--- src/rtl/shift_sequencer_pkg.sv ---
// Shared encodings for the shift sequencer: shifter control codes, shift_op
// encodings and FSM state type.
package shift_sequencer_pkg;

  // Control codes understood by the RegDesloc shifter
  localparam logic [2:0] CtrlNop  = 3'b000;
  localparam logic [2:0] CtrlLoad = 3'b001;
  localparam logic [2:0] CtrlSll  = 3'b010;
  localparam logic [2:0] CtrlSrl  = 3'b011;
  localparam logic [2:0] CtrlSra  = 3'b100;
  localparam logic [2:0] CtrlRor  = 3'b101;
  localparam logic [2:0] CtrlRol  = 3'b110;

  // Requested operation encodings on shift_op; 101..111 are illegal
  localparam logic [2:0] OpSll = 3'b000;
  localparam logic [2:0] OpSrl = 3'b001;
  localparam logic [2:0] OpSra = 3'b010;
  localparam logic [2:0] OpRor = 3'b011;
  localparam logic [2:0] OpRol = 3'b100;

  typedef enum logic [1:0] {
    StIdle,
    StLoad,
    StShift,
    StDone
  } state_e;

endpackage

--- src/rtl/shift_op_decode.sv ---
// Combinational map from a requested shift_op to its shifter control code,
// flagging encodings that have no shifter operation.
module shift_op_decode
  import shift_sequencer_pkg::*;
(
  input  logic [2:0] shift_op_i,
  output logic       legal_o,
  output logic [2:0] code_o
);

  always_comb begin
    legal_o = 1'b1;
    code_o  = CtrlNop;
    case (shift_op_i)
      OpSll:   code_o = CtrlSll;
      OpSrl:   code_o = CtrlSrl;
      OpSra:   code_o = CtrlSra;
      OpRor:   code_o = CtrlRor;
      OpRol:   code_o = CtrlRol;
      default: legal_o = 1'b0;
    endcase
  end

endmodule

--- src/rtl/shift_sequencer.sv ---
// Multicycle controller sequencing LOAD then SHIFT on the shared shifter,
// with registered control outputs and done/err pulses for the main control unit.
module shift_sequencer
  import shift_sequencer_pkg::*;
#(
  parameter int unsigned AMT_W  = 5,
  parameter int unsigned CTRL_W = 3
) (
  input  logic              clk,
  input  logic              reset,
  input  logic              start,
  input  logic [2:0]        shift_op,
  input  logic              amt_sel,
  input  logic [AMT_W-1:0]  shamt_imm,
  input  logic [AMT_W-1:0]  shamt_reg,
  output logic [CTRL_W-1:0] SHIFTER_control,
  output logic              M_SHIFTER,
  output logic [AMT_W-1:0]  amount_out,
  output logic              busy,
  output logic              done,
  output logic              err
);

  state_e             state_q, state_d;
  logic [CTRL_W-1:0]  ctrl_q, ctrl_d;
  logic               sel_q, sel_d;
  logic [AMT_W-1:0]   amt_q, amt_d;
  logic [2:0]         code_q, code_d;
  logic               busy_q, busy_d;
  logic               done_q, done_d;
  logic               err_q, err_d;

  logic               op_legal;
  logic [2:0]         op_code;
  logic [AMT_W-1:0]   eff_amt;
  logic               can_accept;

  shift_op_decode u_decode (
    .shift_op_i (shift_op),
    .legal_o    (op_legal),
    .code_o     (op_code)
  );

  assign eff_amt    = amt_sel ? shamt_reg : shamt_imm;
  assign can_accept = (state_q == StIdle) || (state_q == StDone);

  always_comb begin
    state_d = state_q;
    sel_d   = sel_q;
    amt_d   = amt_q;
    code_d  = code_q;
    err_d   = 1'b0;

    unique case (state_q)
      StIdle:  state_d = StIdle;
      StLoad:  state_d = (amt_q == '0) ? StDone : StShift;
      StShift: state_d = StDone;
      StDone:  state_d = StIdle;
      default: state_d = StIdle;
    endcase

    // Requests are only sampled while idle or in the done cycle; otherwise dropped
    if (can_accept && start) begin
      if (op_legal) begin
        sel_d   = amt_sel;
        amt_d   = eff_amt;
        code_d  = op_code;
        state_d = StLoad;
      end else begin
        err_d   = 1'b1;
        state_d = StIdle;
      end
    end

    // Outputs are registered, so they are derived from the next state
    ctrl_d = CTRL_W'(CtrlNop);
    busy_d = 1'b0;
    done_d = 1'b0;
    unique case (state_d)
      StLoad: begin
        ctrl_d = CTRL_W'(CtrlLoad);
        busy_d = 1'b1;
      end
      StShift: begin
        ctrl_d = CTRL_W'(code_d);
        busy_d = 1'b1;
      end
      StDone:  done_d = 1'b1;
      default: ;
    endcase
  end

  always_ff @(posedge clk or posedge reset) begin
    if (reset) begin
      state_q <= StIdle;
      ctrl_q  <= CTRL_W'(CtrlNop);
      sel_q   <= 1'b0;
      amt_q   <= '0;
      code_q  <= CtrlNop;
      busy_q  <= 1'b0;
      done_q  <= 1'b0;
      err_q   <= 1'b0;
    end else begin
      state_q <= state_d;
      ctrl_q  <= ctrl_d;
      sel_q   <= sel_d;
      amt_q   <= amt_d;
      code_q  <= code_d;
      busy_q  <= busy_d;
      done_q  <= done_d;
      err_q   <= err_d;
    end
  end

  assign SHIFTER_control = ctrl_q;
  assign M_SHIFTER       = sel_q;
  assign amount_out      = amt_q;
  assign busy            = busy_q;
  assign done            = done_q;
  assign err             = err_q;

endmodule

--- config.mk ---
export PLATFORM = asap7
export DESIGN_NAME = shift_sequencer
export DESIGN_NICKNAME = d
export VERILOG_FILES = /design/src/rtl/shift_sequencer_pkg.sv /design/src/rtl/shift_op_decode.sv /design/src/rtl/shift_sequencer.sv
export SDC_FILE = /design/constraint.sdc
export NUM_CORES = 1
export LEC_CHECK = 0
export BUFFER_PORTS_ARGS = -buffer_cell BUFx3_ASAP7_75t_R
export CORE_MARGIN = 1
export CORE_UTILIZATION = 40
export CORNER = BC
export DETAILED_ROUTE_END_ITERATION = 7
export PLACE_DENSITY = 0.67
export REMOVE_ABC_BUFFERS = 1
export SYNTH_ARGS = -nofsm -noshare
export SYNTH_HDL_FRONTEND = slang
export SYNTH_SLANG_ARGS = --single-unit
export TNS_END_PERCENT = 20
--- constraint.sdc ---
# times in ps, capacitances in fF
create_clock -name clk -period 160 [get_ports clk]
set_input_delay 8 -clock clk [delete_from_list [all_inputs] [get_ports clk]]
set_output_delay 8 -clock clk [all_outputs]
set_load 1 [all_outputs]
# == Word level (Yosys, flattened, before mapping) ==
# Cells that the tools add are included.
# word_totals
regBits,17
rom_bits,0
memories,0
output_inout_bits,12
latch_bits,0
elab_cells,41
ramBits,0
inputBits,17
# classes
div_mod_pow,0
add_sub_neg,0
n_reduce_logical,9
n_mux,14
multipliers,0
n_eq_ne,10
bitwise,0
shift,0
order_cmp,0
# ops
op,n
$pmux W3 S5,1
$eq A2 B2 Y1 const B,4
$mux W1,7
$eq A3 B2 Y1 const B,2
$mux W3,2
$pmux W2 S3,1
$pmux W3 S2,1
$logic_not A5 Y1,1
$mux W5,1
$reduce_or A5 Y1,1
$eq A2 B1 Y1 const B,2
$reduce_or A2 Y1,2
$eq A3 B1 Y1 const B,1
$eq A3 B3 Y1 const B,1
$logic_not A3 Y1,1
$logic_not A2 Y1,1
$mux W2,1
$reduce_and A2 Y1,1
$logic_and A1 B1 Y1,1
$logic_or A1 B1 Y1,1

# == Logic depth before layout (Yosys ltp) ==
# Gate-level depths: netlist of run 1.
# logic_depth
depth_word,8
mapped_depth,6
mapped_depth_nobuf,5

# == By module ==
# A second synthesis of run 1 with hierarchy kept.
# hier_totals
hier_cells,93
hier_area_um2,12.743
# by_module_without_submodules
mod,area_each_um2,seq_area_each_um2,cells_per_inst,n_inst
shift_sequencer,12.116,6.444,86,1
shift_op_decode,0.627,0.000,7,1

# == Least setup slack after synthesis of run 1 ==
# No wires, ideal clock.
# synth_timing
kind,flip-flop to flip-flop
startpoint,register state_q[1]
endpoint,register sel_q (netlist: M_SHIFTER)
setup_ps,14.7
required_ps,145.3
stages_incl_launch_ff,7
period_less_slack_ps,159.1
arrival_time_ps,144.5
slack_ps,0.9
n_path_buf,1
path_cell_list,DFFASRHQNx1 > XNOR2x1 > INVx4 > OR3x1 > BUFx6f > OR2x2 > OA21x2
# synth_between
elab_chain_cells,4
word_cells_on_any_way,5
classes_between,1 x eq/ne; 4 x reduce/logical
# synth_rtl
element,line,source
start: declaration,shift_sequencer.sv:24,"state_e state_q, state_d;"
start signal: assignment,shift_sequencer.sv:95,state_q <= StIdle;
start signal: assignment,shift_sequencer.sv:104,state_q <= state_d;
$eq A2 B2 Y1 / $logic_not A2 Y1 (equally long branches),shift_sequencer.sv:45,assign can_accept = (state_q == StIdle) || (state_q == StDone);
$logic_or A1 B1 Y1 (*),shift_sequencer.sv:45,
$logic_and A1 B1 Y1 (*),shift_sequencer.sv:63,if (can_accept && start) begin
$reduce_and A2 Y1 (no source line) (*),n/a,
end signal: assignment,shift_sequencer.sv:106,sel_q <= sel_d;
end: declaration,shift_sequencer.sv:26,"logic sel_q, sel_d;"
# Mark *: on every way between the ends. The rest lies on a longest branch, timed or not.
# A chain may end at the register's enable or synchronous reset.

# == Worst setup path in the final report of run 1 ==
# layout_timing
startpoint,register state_q[0]
endpoint,register ctrl_q[1] (netlist: SHIFTER_control[1])
# layout_between
elab_chain_cells,6
word_cells_on_any_way,13
classes_between,5 x eq/ne; 4 x mux; 4 x reduce/logical
# layout_rtl
element,line,source
$eq A2 B2 Y1 / $logic_not A2 Y1 (equally long branches),"shift_sequencer.sv:45, shift_sequencer.sv:54",
$reduce_or A2 Y1 (no source line) / $logic_or A1 B1 Y1 (equally long branches),n/a,
$pmux W2 S3 / $logic_and A1 B1 Y1 (equally long branches),"shift_sequencer.sv:54, shift_sequencer.sv:63",
$mux W2,shift_sequencer.sv:63,
$eq A2 B2 Y1 / $eq A2 B1 Y1 (equally long branches),shift_sequencer.sv:79,unique case (state_d)
$pmux W3 S2 (*),shift_sequencer.sv:79,
named net ctrl_d[1],shift_sequencer.sv:25,"logic [CTRL_W-1:0] ctrl_q, ctrl_d;"
end signal: assignment,shift_sequencer.sv:96,ctrl_q <= CTRL_W'(CtrlNop);
end signal: assignment,shift_sequencer.sv:105,ctrl_q <= ctrl_d;
end: declaration,shift_sequencer.sv:25,
# The timed path passes the listed nets; every way through them passes the cells marked *.

==> impl_metrics.yaml, run 1 <==
cts:
  numCtsBuffers: 3
  postCtsSetupRepairBufs: 0
  clk_latency_ps: 32
  cts_max_path_buffers: 2
  clk_pin_slew_worst_paths_ps: 22
  clkSinkCount: 17
  cts_tree: "built"
  htreeDepth: 1
  ctsRootBufferMaster: "BUFx2"
worst_setup_path:
  critical_path.max_fanout: 4
  worstPathRequired_ps: 179
  arrival_ps: 178
  cp-end-kind: "register"
  critical_path_class: "register to register"
  reg2reg_from: "state_q[0]"
  start_kind: "register"
  crit_path_start: "state_q[0]"
die:
  io_pins: 29
  fp-row-count: 20
  die_w_um: 7.64
  die_y_um: 7.64
  core_area_sq_um: 30.3
  start_util_pct: 42.0
  die_area_sq_um: 58.4
timing:
  hold_viol_final: 0
  relSlewSlack_pct: 68.6
  fin_crit_sh_pct: 99.5
  finalSetupViolCount: 0
  fin_crit_ps: 159
  rsz0062_at_grt: "true"
  finalMaxSlewViolations: 0
  max_freq_mhz: 6280
  fin_hold_ws_ps: 2.21
  tightest_slew_ps: 100
  finalClockSkew_ps: 2.47
grt:
  grtUsagem4_pct: 2.33
  top_usage_layer: "M3"
  grtUsagem3_pct: 10.5
  grt_first_pass_wirelength_um: 392
  grt_use_m2_pct: 10.0
  grt_pass1_vias: 980
  grt_overflow: 0
  grt_max_degree: 18
  grtUsageTotal_pct: 5.21
yosys:
  synth_area_per_cell_sq_um: 0.140
  synthSimpleGateAreaFrac_pct: 13.7
  synth_cell_types: 22
  ys_seq_area_share_pct: 50.6
  synth_fa_ha_area_share_pct: 0
  synthXorXnorAreaFrac_pct: 1.37
  synth_area_sq_um: 12.7
  ys_seq_elements: 17
  yosys_warnings: 1
  synth_comb_area_leader: "compound AO/OA/AOI/OAI gates"
  synth_compound_area_share_pct: 21.9
  syn_inst: 91
outcome:
  outcome: "finished, final reports clean"
final_layout:
  mostFrequentLayoutCells: "BUFx3 (32), INVx1 (25), BUFx2 (19), DFFASRHQNx1 (17), TIEHIx1 (17)"
  diodes: 0
  fin_nets: 174
  n_fill_cell: 165
  drive_gt1_share_pct: 42.9
  utilization_pct: 62.2
  final_common_cell: "BUFx3"
  area_growth_pct: 47.9
  multi_input_area_sq_um: 4.90
  area.sequential_sq_um: 6.44
detailed_routing:
  avgViaCountPerCell: 4.94
  drt_iter0_drc: 19
  wl_per_cell_um: 1.16
  vias: 969
  drc: 0
  wl_um: 227
  drtAntennaViolNets: 0
  drtPass1Iterations: 2
min_path:
  min_from: "shift_op[2]"
  min_path_type: "input port to register"
placed_design:
  dp_hpwl_um: 179
  port_buffers: 28
  gp_congestion: 0.469
power_and_ir_drop:
  power.density_mw_per_mm2: 44600
  p_leak_nw: 9.11
  p_total_mw: 0.840
  vdd_drop_max_mv: 19.0
flow_run:
  drv_cap: 0
==> logic make-up (layout without fill, tap and decap cells) <==
group / after synthesis / after routing
flip-flops: 17 / 17
XOR/XNOR: 1 / 1
AO/OA/AOI/OAI: 24 / 24
other: 1 / 17
AND/OR/NAND/NOR: 19 / 19
buffers and inverters: 29 / 78
==> worst paths after layout <==
path	endpoint	slack, ps	cells after the start
max	SHIFTER_control[1]	0.8	5
min	err	2	3
max reg2reg	SHIFTER_control[1]	0.8	5
min reg2reg	amount_out[2]	43	1
max in group asynchronous	state_q[0]	135	3
min in group asynchronous	err	7	3
==> flip-flops by register name, indices dropped and copies added (netlist names) <==
register / cells
M_SHIFTER: 1
SHIFTER_control: 3
amount_out: 5
busy: 1
code_q: 3
done: 1
err: 1
state_q: 2
==> layer usage <==
metal  vias up  routed length (um)
M3          48                 112
M1         395                   -
M4          13                  25
M6           0                   0
M2         513                  76
M7           -                   0
M5           0                  13
==> metrics by stage <==
stage	setup slack (ps)	instance area (sq um)	instances	TNS, ps
floorplan	-10.0	13.1	104	-10.0
global placement	2.42	17.0	176	0
detailed placement	1.45	17.0	176	0
CTS	0.632	18.8	196	0
global route	-1.91	18.9	196	-2.55
finish	0.773	18.9	196	0
==> power breakdown <==
group	internal, mW	total (mW)	switching, mW
clock	0.0675	0.118	0.0506
sequential	0.261	0.313	0.0518
combinational	0.214	0.409	0.195
total	0.543	0.840	0.297
==> cells in the mapped netlist (all sizes together) <==
master | number | area share [%]
AND2 | 3 | 2.1
XNOR2 | 1 | 1.4
OA21 | 3 | 2.4
AND3 | 2 | 1.4
OA211 | 5 | 4.6
BUF | 3 | 2.9
AOI21 | 6 | 5.5
NAND2 | 8 | 5.5
AOI221 | 1 | 1.6
NOR3 | 1 | 1.3
INV | 26 | 9.3
OAI21 | 3 | 2.7
AO21 | 3 | 2.1
OR3 | 2 | 1.4
OR2 | 2 | 1.4
TIEHI | 1 | 0.34
AO32 | 2 | 1.8
DFFASRHQN | 17 | 51
AND4 | 1 | 0.80
AOI22 | 1 | 1.1
==> what timing repair did <==
action	CTS	global route
resized for setup	1	1
endpoints found under the hold margin	27	0
pin swaps	1	2
hold buffers	16	0
setup endpoints to repair	5	7
==> final cells by class <==
type	instances	share of cell area, %
clock buffer	4	2.40
inverter	26	6.26
multi-input combinational	44	26.0
sequential	17	34.2
tap	40	6.19
tie	17	3.94
timing repair buffer	48	21.0
==> worst max-delay path, stage by stage (launching register included) <==
cell         delay [ps]
DFFASRHQNx1          52
XNOR2x1              25
BUFx3                19
AND2x4               15
AO21x1               21
AOI221x1             13
Power figures use the tool's default switching activity.
==> inputs of run 2 (changes only) <==
--- a/config.mk
+++ b/config.mk
@@ -11,6 +11,7 @@
 export CORNER = BC
 export DETAILED_ROUTE_END_ITERATION = 7
 export PLACE_DENSITY = 0.67
+export RECOVER_POWER = 50
 export REMOVE_ABC_BUFFERS = 1
 export SYNTH_ARGS = -nofsm -noshare
 export SYNTH_HDL_FRONTEND = slang
==> run 2 against run 1 <==
Effect of this change:
- cell count unchanged
- clock skew unchanged
- worst setup slack unchanged
- maximum frequency unchanged
- sequential cell count unchanged
- global-route usage unchanged
- register-to-register slack about the same
- sequential power about the same
- combinational power about the same
- first-iteration DRC count unchanged
- final area about the same
- largest power group unchanged
- highest routed layer unchanged
==> impl_metrics.yaml, run 2 (same netlist as run 1, synthesis figures left out) <==
outcome:
  outcome: "finished, final reports clean"
placed_design:
  preCtsSetupSlack_ps: 1.45
  gp_congestion: 0.469
  port_buffers: 28
  dp.cells: 176
  postPlaceCellArea_sq_um: 17.0
  dp_hpwl_um: 179
die:
  core_area_sq_um: 30.3
  die_y_um: 7.64
  fp-row-count: 20
  io_pins: 29
  start_util_pct: 42.0
  die_w_um: 7.64
  die_area_sq_um: 58.4
final_layout:
  diodes: 0
  area_growth_pct: 47.8
  mostFrequentLayoutCells: "BUFx3 (31), INVx1 (25), BUFx2 (20), DFFASRHQNx1 (17), TIEHIx1 (17)"
  final_common_cell: "BUFx3"
  final_cell_area_sq_um: 18.8
  instances_no_fill: 196
  utilization_pct: 62.1
  largest_reg_flops: 5
  drive_gt1_share_pct: 42.9
  fin_nets: 174
detailed_routing:
  drc: 0
  wl_per_cell_um: 1.16
  drt_iter0_drc: 19
  avgViaCountPerCell: 4.95
  drtPass1Iterations: 2
  vias: 971
  drtAntennaViolNets: 0
  wl_um: 227
timing:
  max_freq_mhz: 6280
  rsz0062_at_grt: "true"
  tns_ps: 0
  finalClockSkew_ps: 2.47
  fin_crit_sh_pct: 99.5
  worst_slack_ps: 0.773
  fin_crit_ps: 159
  hold_viol_final: 0
  finalSetupViolCount: 0
  fin_hold_ws_ps: 2.21
  relSlewSlack_pct: 68.6
  tightest_slew_ps: 100
  finalMaxSlewViolations: 0
cts:
  htreeDepth: 1
  cts_max_path_buffers: 2
  clk_latency_ps: 32
  clkSinkCount: 17
  numCtsBuffers: 3
  cts_tree: "built"
  ctsRootBufferMaster: "BUFx2"
  postCtsSetupRepairBufs: 0
  clk_pin_slew_worst_paths_ps: 22
worst_setup_path:
  crit_path_start: "state_q[0]"
  critical_path_class: "register to register"
  worst_r2r_path_depth: 5
  start_kind: "register"
  reg2reg_from: "state_q[0]"
  cp-end-kind: "register"
  arrival_ps: 178
  critical_path.max_fanout: 4
  worstPathRequired_ps: 179
power_and_ir_drop:
  p_leak_nw: 9.08
  netSwitchingPower_mw: 0.297
  p_total_mw: 0.840
  p_int_mw: 0.543
  power.density_mw_per_mm2: 44600
  power_frac_seq_pct: 37.3
  clockPowerShare_pct: 14.1
  vdd_drop_max_mv: 19.0
  power_frac_comb_pct: 48.7
  power.share.switching_pct: 35.4
grt:
  grt_max_degree: 18
  grtUsageTotal_pct: 5.21
  grt_overflow: 0
  grt_first_pass_wirelength_um: 392
  grt_pass1_vias: 980
min_path:
  min_path_type: "input port to register"
  min_from: "shift_op[2]"
  hold_depth: 3
flow_run:
  drv_cap: 0
## run 2: final timing paths
kind,slack (ps),endpoint
hold / removal,2,err
setup / recovery,0.8,SHIFTER_control[1]
hold reg to reg,43,amount_out[2]
min in group asynchronous,8,err
setup reg to reg,0.8,SHIFTER_control[1]
max in group asynchronous,134,state_q[0]
## run 2: critical path, stage by stage, from the launching register on
cell and delay, ps:
DFFASRHQNx1 52, XNOR2x1 25, BUFx3 19, AND2x4 15, AO21x1 21, AOI221x1 13
## run 2: final cells by class
class	instances	area (sq um)
Fill cell	164	11.5
Sequential cell	17	6.44
Multi-Input combinational cell	44	4.90
Timing Repair Buffer	48	3.95
Inverter	26	1.18
Tap cell	40	1.17
Tie cell	17	0.744
Clock buffer	4	0.452
## run 2: power groups by stage
stage               Clock [mW]  Combinational (mW)  Sequential, mW
detailed placement           0               0.388           0.319
global route             0.123               0.431           0.318
finish                   0.118               0.409           0.313
CTS                      0.119               0.407           0.314
floorplan                    0               0.247           0.315
global placement             0               0.384           0.318
## run 2: repair_timing
| item | 4_1_cts | 5_1_grt |
|---|---|---|
| cloned | 0 | 0 |
| gates resized for setup | 1 | 1 |
| endpoints found under the setup margin | 5 | 7 |
| hold buffers | 16 | 0 |
| pin swaps | 1 | 2 |
| endpoints found under the hold margin | 27 | 0 |
## run 2: routing by layer
metal	global-route usage [%]	wire, um	share of wire, %
M2	10.0	76	33
M3	10.5	112	49
M4	2.33	25	11
M5	2.89	13	5.7
M6	0	0	0
M7	0	0	0
==> inputs of run 3 (changes only) <==
--- a/config.mk
+++ b/config.mk
@@ -7,10 +7,10 @@
 export LEC_CHECK = 0
 export BUFFER_PORTS_ARGS = -buffer_cell BUFx3_ASAP7_75t_R
 export CORE_MARGIN = 1
-export CORE_UTILIZATION = 40
+export CORE_UTILIZATION = 50
 export CORNER = BC
 export DETAILED_ROUTE_END_ITERATION = 7
-export PLACE_DENSITY = 0.67
+export PLACE_DENSITY = 0.78
 export RECOVER_POWER = 50
 export REMOVE_ABC_BUFFERS = 1
 export SYNTH_ARGS = -nofsm -noshare
==> constraint.sdc (replaced) <==
# times in ps, capacitances in fF
create_clock -name clk -period 200 [get_ports clk]
set_input_delay 10 -clock clk [delete_from_list [all_inputs] [get_ports clk]]
set_output_delay 10 -clock clk [all_outputs]
set_load 1 [all_outputs]
==> run 3 against run 2 <==
Effect of this change:
- clock skew shrank 0.24 ps
- first-iteration DRC count fell by 32%
- critical path type unchanged
- combinational power is 31% lower
- core utilization rose by 8.8 points
- routed wire length down 2.6%
- sequential share of layout area is 3.0 points higher
- hold slack lost 1.7 ps
- via count fell by 5.8%
- total power decreased by 28%
- largest cell class unchanged
- highest routed layer unchanged
- non-clock buffer count is 13 lower
- final area down 8.1%
==> impl_metrics.yaml, run 3 (same netlist as run 1, synthesis figures left out) <==
final_layout:
  drive_gt1_share_pct: 37.1
  final_common_cell: "INVx1"
  area_growth_pct: 35.8
  diodes: 0
  mostFrequentLayoutCells: "INVx1 (25), BUFx3 (23), DFFASRHQNx1 (17), TIEHIx1 (17), BUFx2 (16)"
  instances_no_fill: 179
  largest_reg_flops: 5
  fin_nets: 161
detailed_routing:
  vias: 915
  drc: 0
  drt_iter0_drc: 13
  drtPass1Iterations: 2
  wl_per_cell_um: 1.23
  avgViaCountPerCell: 5.11
  drtAntennaViolNets: 0
  wl_um: 221
worst_setup_path:
  reg2reg_from: "state_q[1]"
  arrival_ps: 190
  worst_r2r_path_depth: 5
  start_kind: "register"
  critical_path_class: "register to register"
  cp-end-kind: "register"
  critical_path.max_fanout: 7
  worstPathRequired_ps: 220
  rrSetupSlack_ps: 30
  timing.rr.end: "amount_out[4]"
die:
  die_area_sq_um: 49.7
  die_w_um: 7.05
  fp-row-count: 18
  die_y_um: 7.05
  start_util_pct: 52.2
  io_pins: 29
  core_area_sq_um: 24.4
power_and_ir_drop:
  vdd_drop_max_mv: 11.5
  p_leak_nw: 7.95
  power.density_mw_per_mm2: 34800
cts:
  postCtsSetupRepairBufs: 0
  clk_latency_ps: 32
  clk_pin_slew_worst_paths_ps: 21
  ctsRootBufferMaster: "BUFx2"
  htreeDepth: 1
  ctsResizeCount: 0
  clkSinkCount: 17
  cts_max_path_buffers: 2
  cts_tree: "built"
  numCtsBuffers: 3
  cts_hold_buf: 5
flow_run:
  drv_cap: 0
outcome:
  outcome: "finished, final reports clean"
min_path:
  min_from: "shamt_imm[0]"
  holdPathEnd: "amount_out[0]"
  hold_depth: 4
  min_path_type: "input port to register"
timing:
  fin_hold_ws_ps: 0.543
  tightest_slew_ps: 101
  max_freq_mhz: 5880
  rsz0062_at_grt: "false"
  finalClockSkew_ps: 2.23
  finalSetupViolCount: 0
  finalMaxSlewViolations: 0
  fin_crit_ps: 170
  hold_viol_final: 0
  relSlewSlack_pct: 68.6
  tns_ps: 0
  fin_crit_sh_pct: 85.1
grt:
  grt_overflow: 0
  grt_first_pass_wirelength_um: 388
  grtUsageTotal_pct: 6.03
  grt_max_degree: 18
  grt_pass1_vias: 938
placed_design:
  dp_hpwl_um: 180
  gp_congestion: 0.476
  port_buffers: 28
  dp.cells: 169
run 3: final cells by class:
type,count,area (sq um)
Timing Repair Buffer,35,2.89
Multi-Input combinational cell,44,4.71
Fill cell,148,7.10
Clock buffer,4,0.292
Inverter,26,1.18
Tap cell,36,1.05
Sequential cell,17,6.44
Tie cell,17,0.744
run 3: stage by stage:
| step | setup slack (ps) | util [%] | instance area (sq um) | total power, mW |
|---|---|---|---|---|
| finish | 29.8 | 70.9 | 17.3 | 0.602 |
| CTS | 30.0 | 71.0 | 17.3 | 0.611 |
| global route | 26.2 | 70.9 | 17.3 | 0.626 |
| global placement | 34.7 | 68.3 | 16.7 | 0.542 |
| floorplan | 30.0 | - | 13.1 | 0.450 |
| detailed placement | 33.3 | 68.3 | 16.7 | 0.546 |
run 3: how the worst max path moves through the flow:
| stage | startpoint | end | slack (ps) | cells after the start |
|---|---|---|---|---|
| finish | state_q[1] | amount_out[4] | 30 | 5 |
| global route | state_q[1] | amount_out[4] | 26 | 5 |
| CTS | state_q[1] | amount_out[4] | 30 | 5 |
| detailed placement | state_q[1] | amount_out[2] | 33 | 5 |
| global placement | state_q[1] | amount_out[2] | 35 | 5 |
| floorplan | state_q[1] | M_SHIFTER | 30 | 5 |
run 3: worst max-delay path, stage by stage (launching register included):
cell and delay, ps:
DFFASRHQNx1 56, XNOR2x1 28, INVx4 10, NOR3x1 19, OA211x2 34, AOI21x1 9
run 3: layer usage:
| layer | GRT usage [%] | wire length (um) | vias up |
|---|---|---|---|
| M1 | - | - | 370 |
| M2 | 11.8 | 77 | 481 |
| M3 | 11.8 | 110 | 48 |
| M4 | 2.00 | 16 | 16 |
| M5 | 4.18 | 16 | 0 |
| M6 | 0 | 0 | 0 |
| M7 | 0 | 0 | - |
run 3: where the power goes:
part | internal (mW) | switching, mW
clock | 0.0267 | 0.0386
sequential | 0.209 | 0.0452
combinational | 0.141 | 0.142
total | 0.377 | 0.225
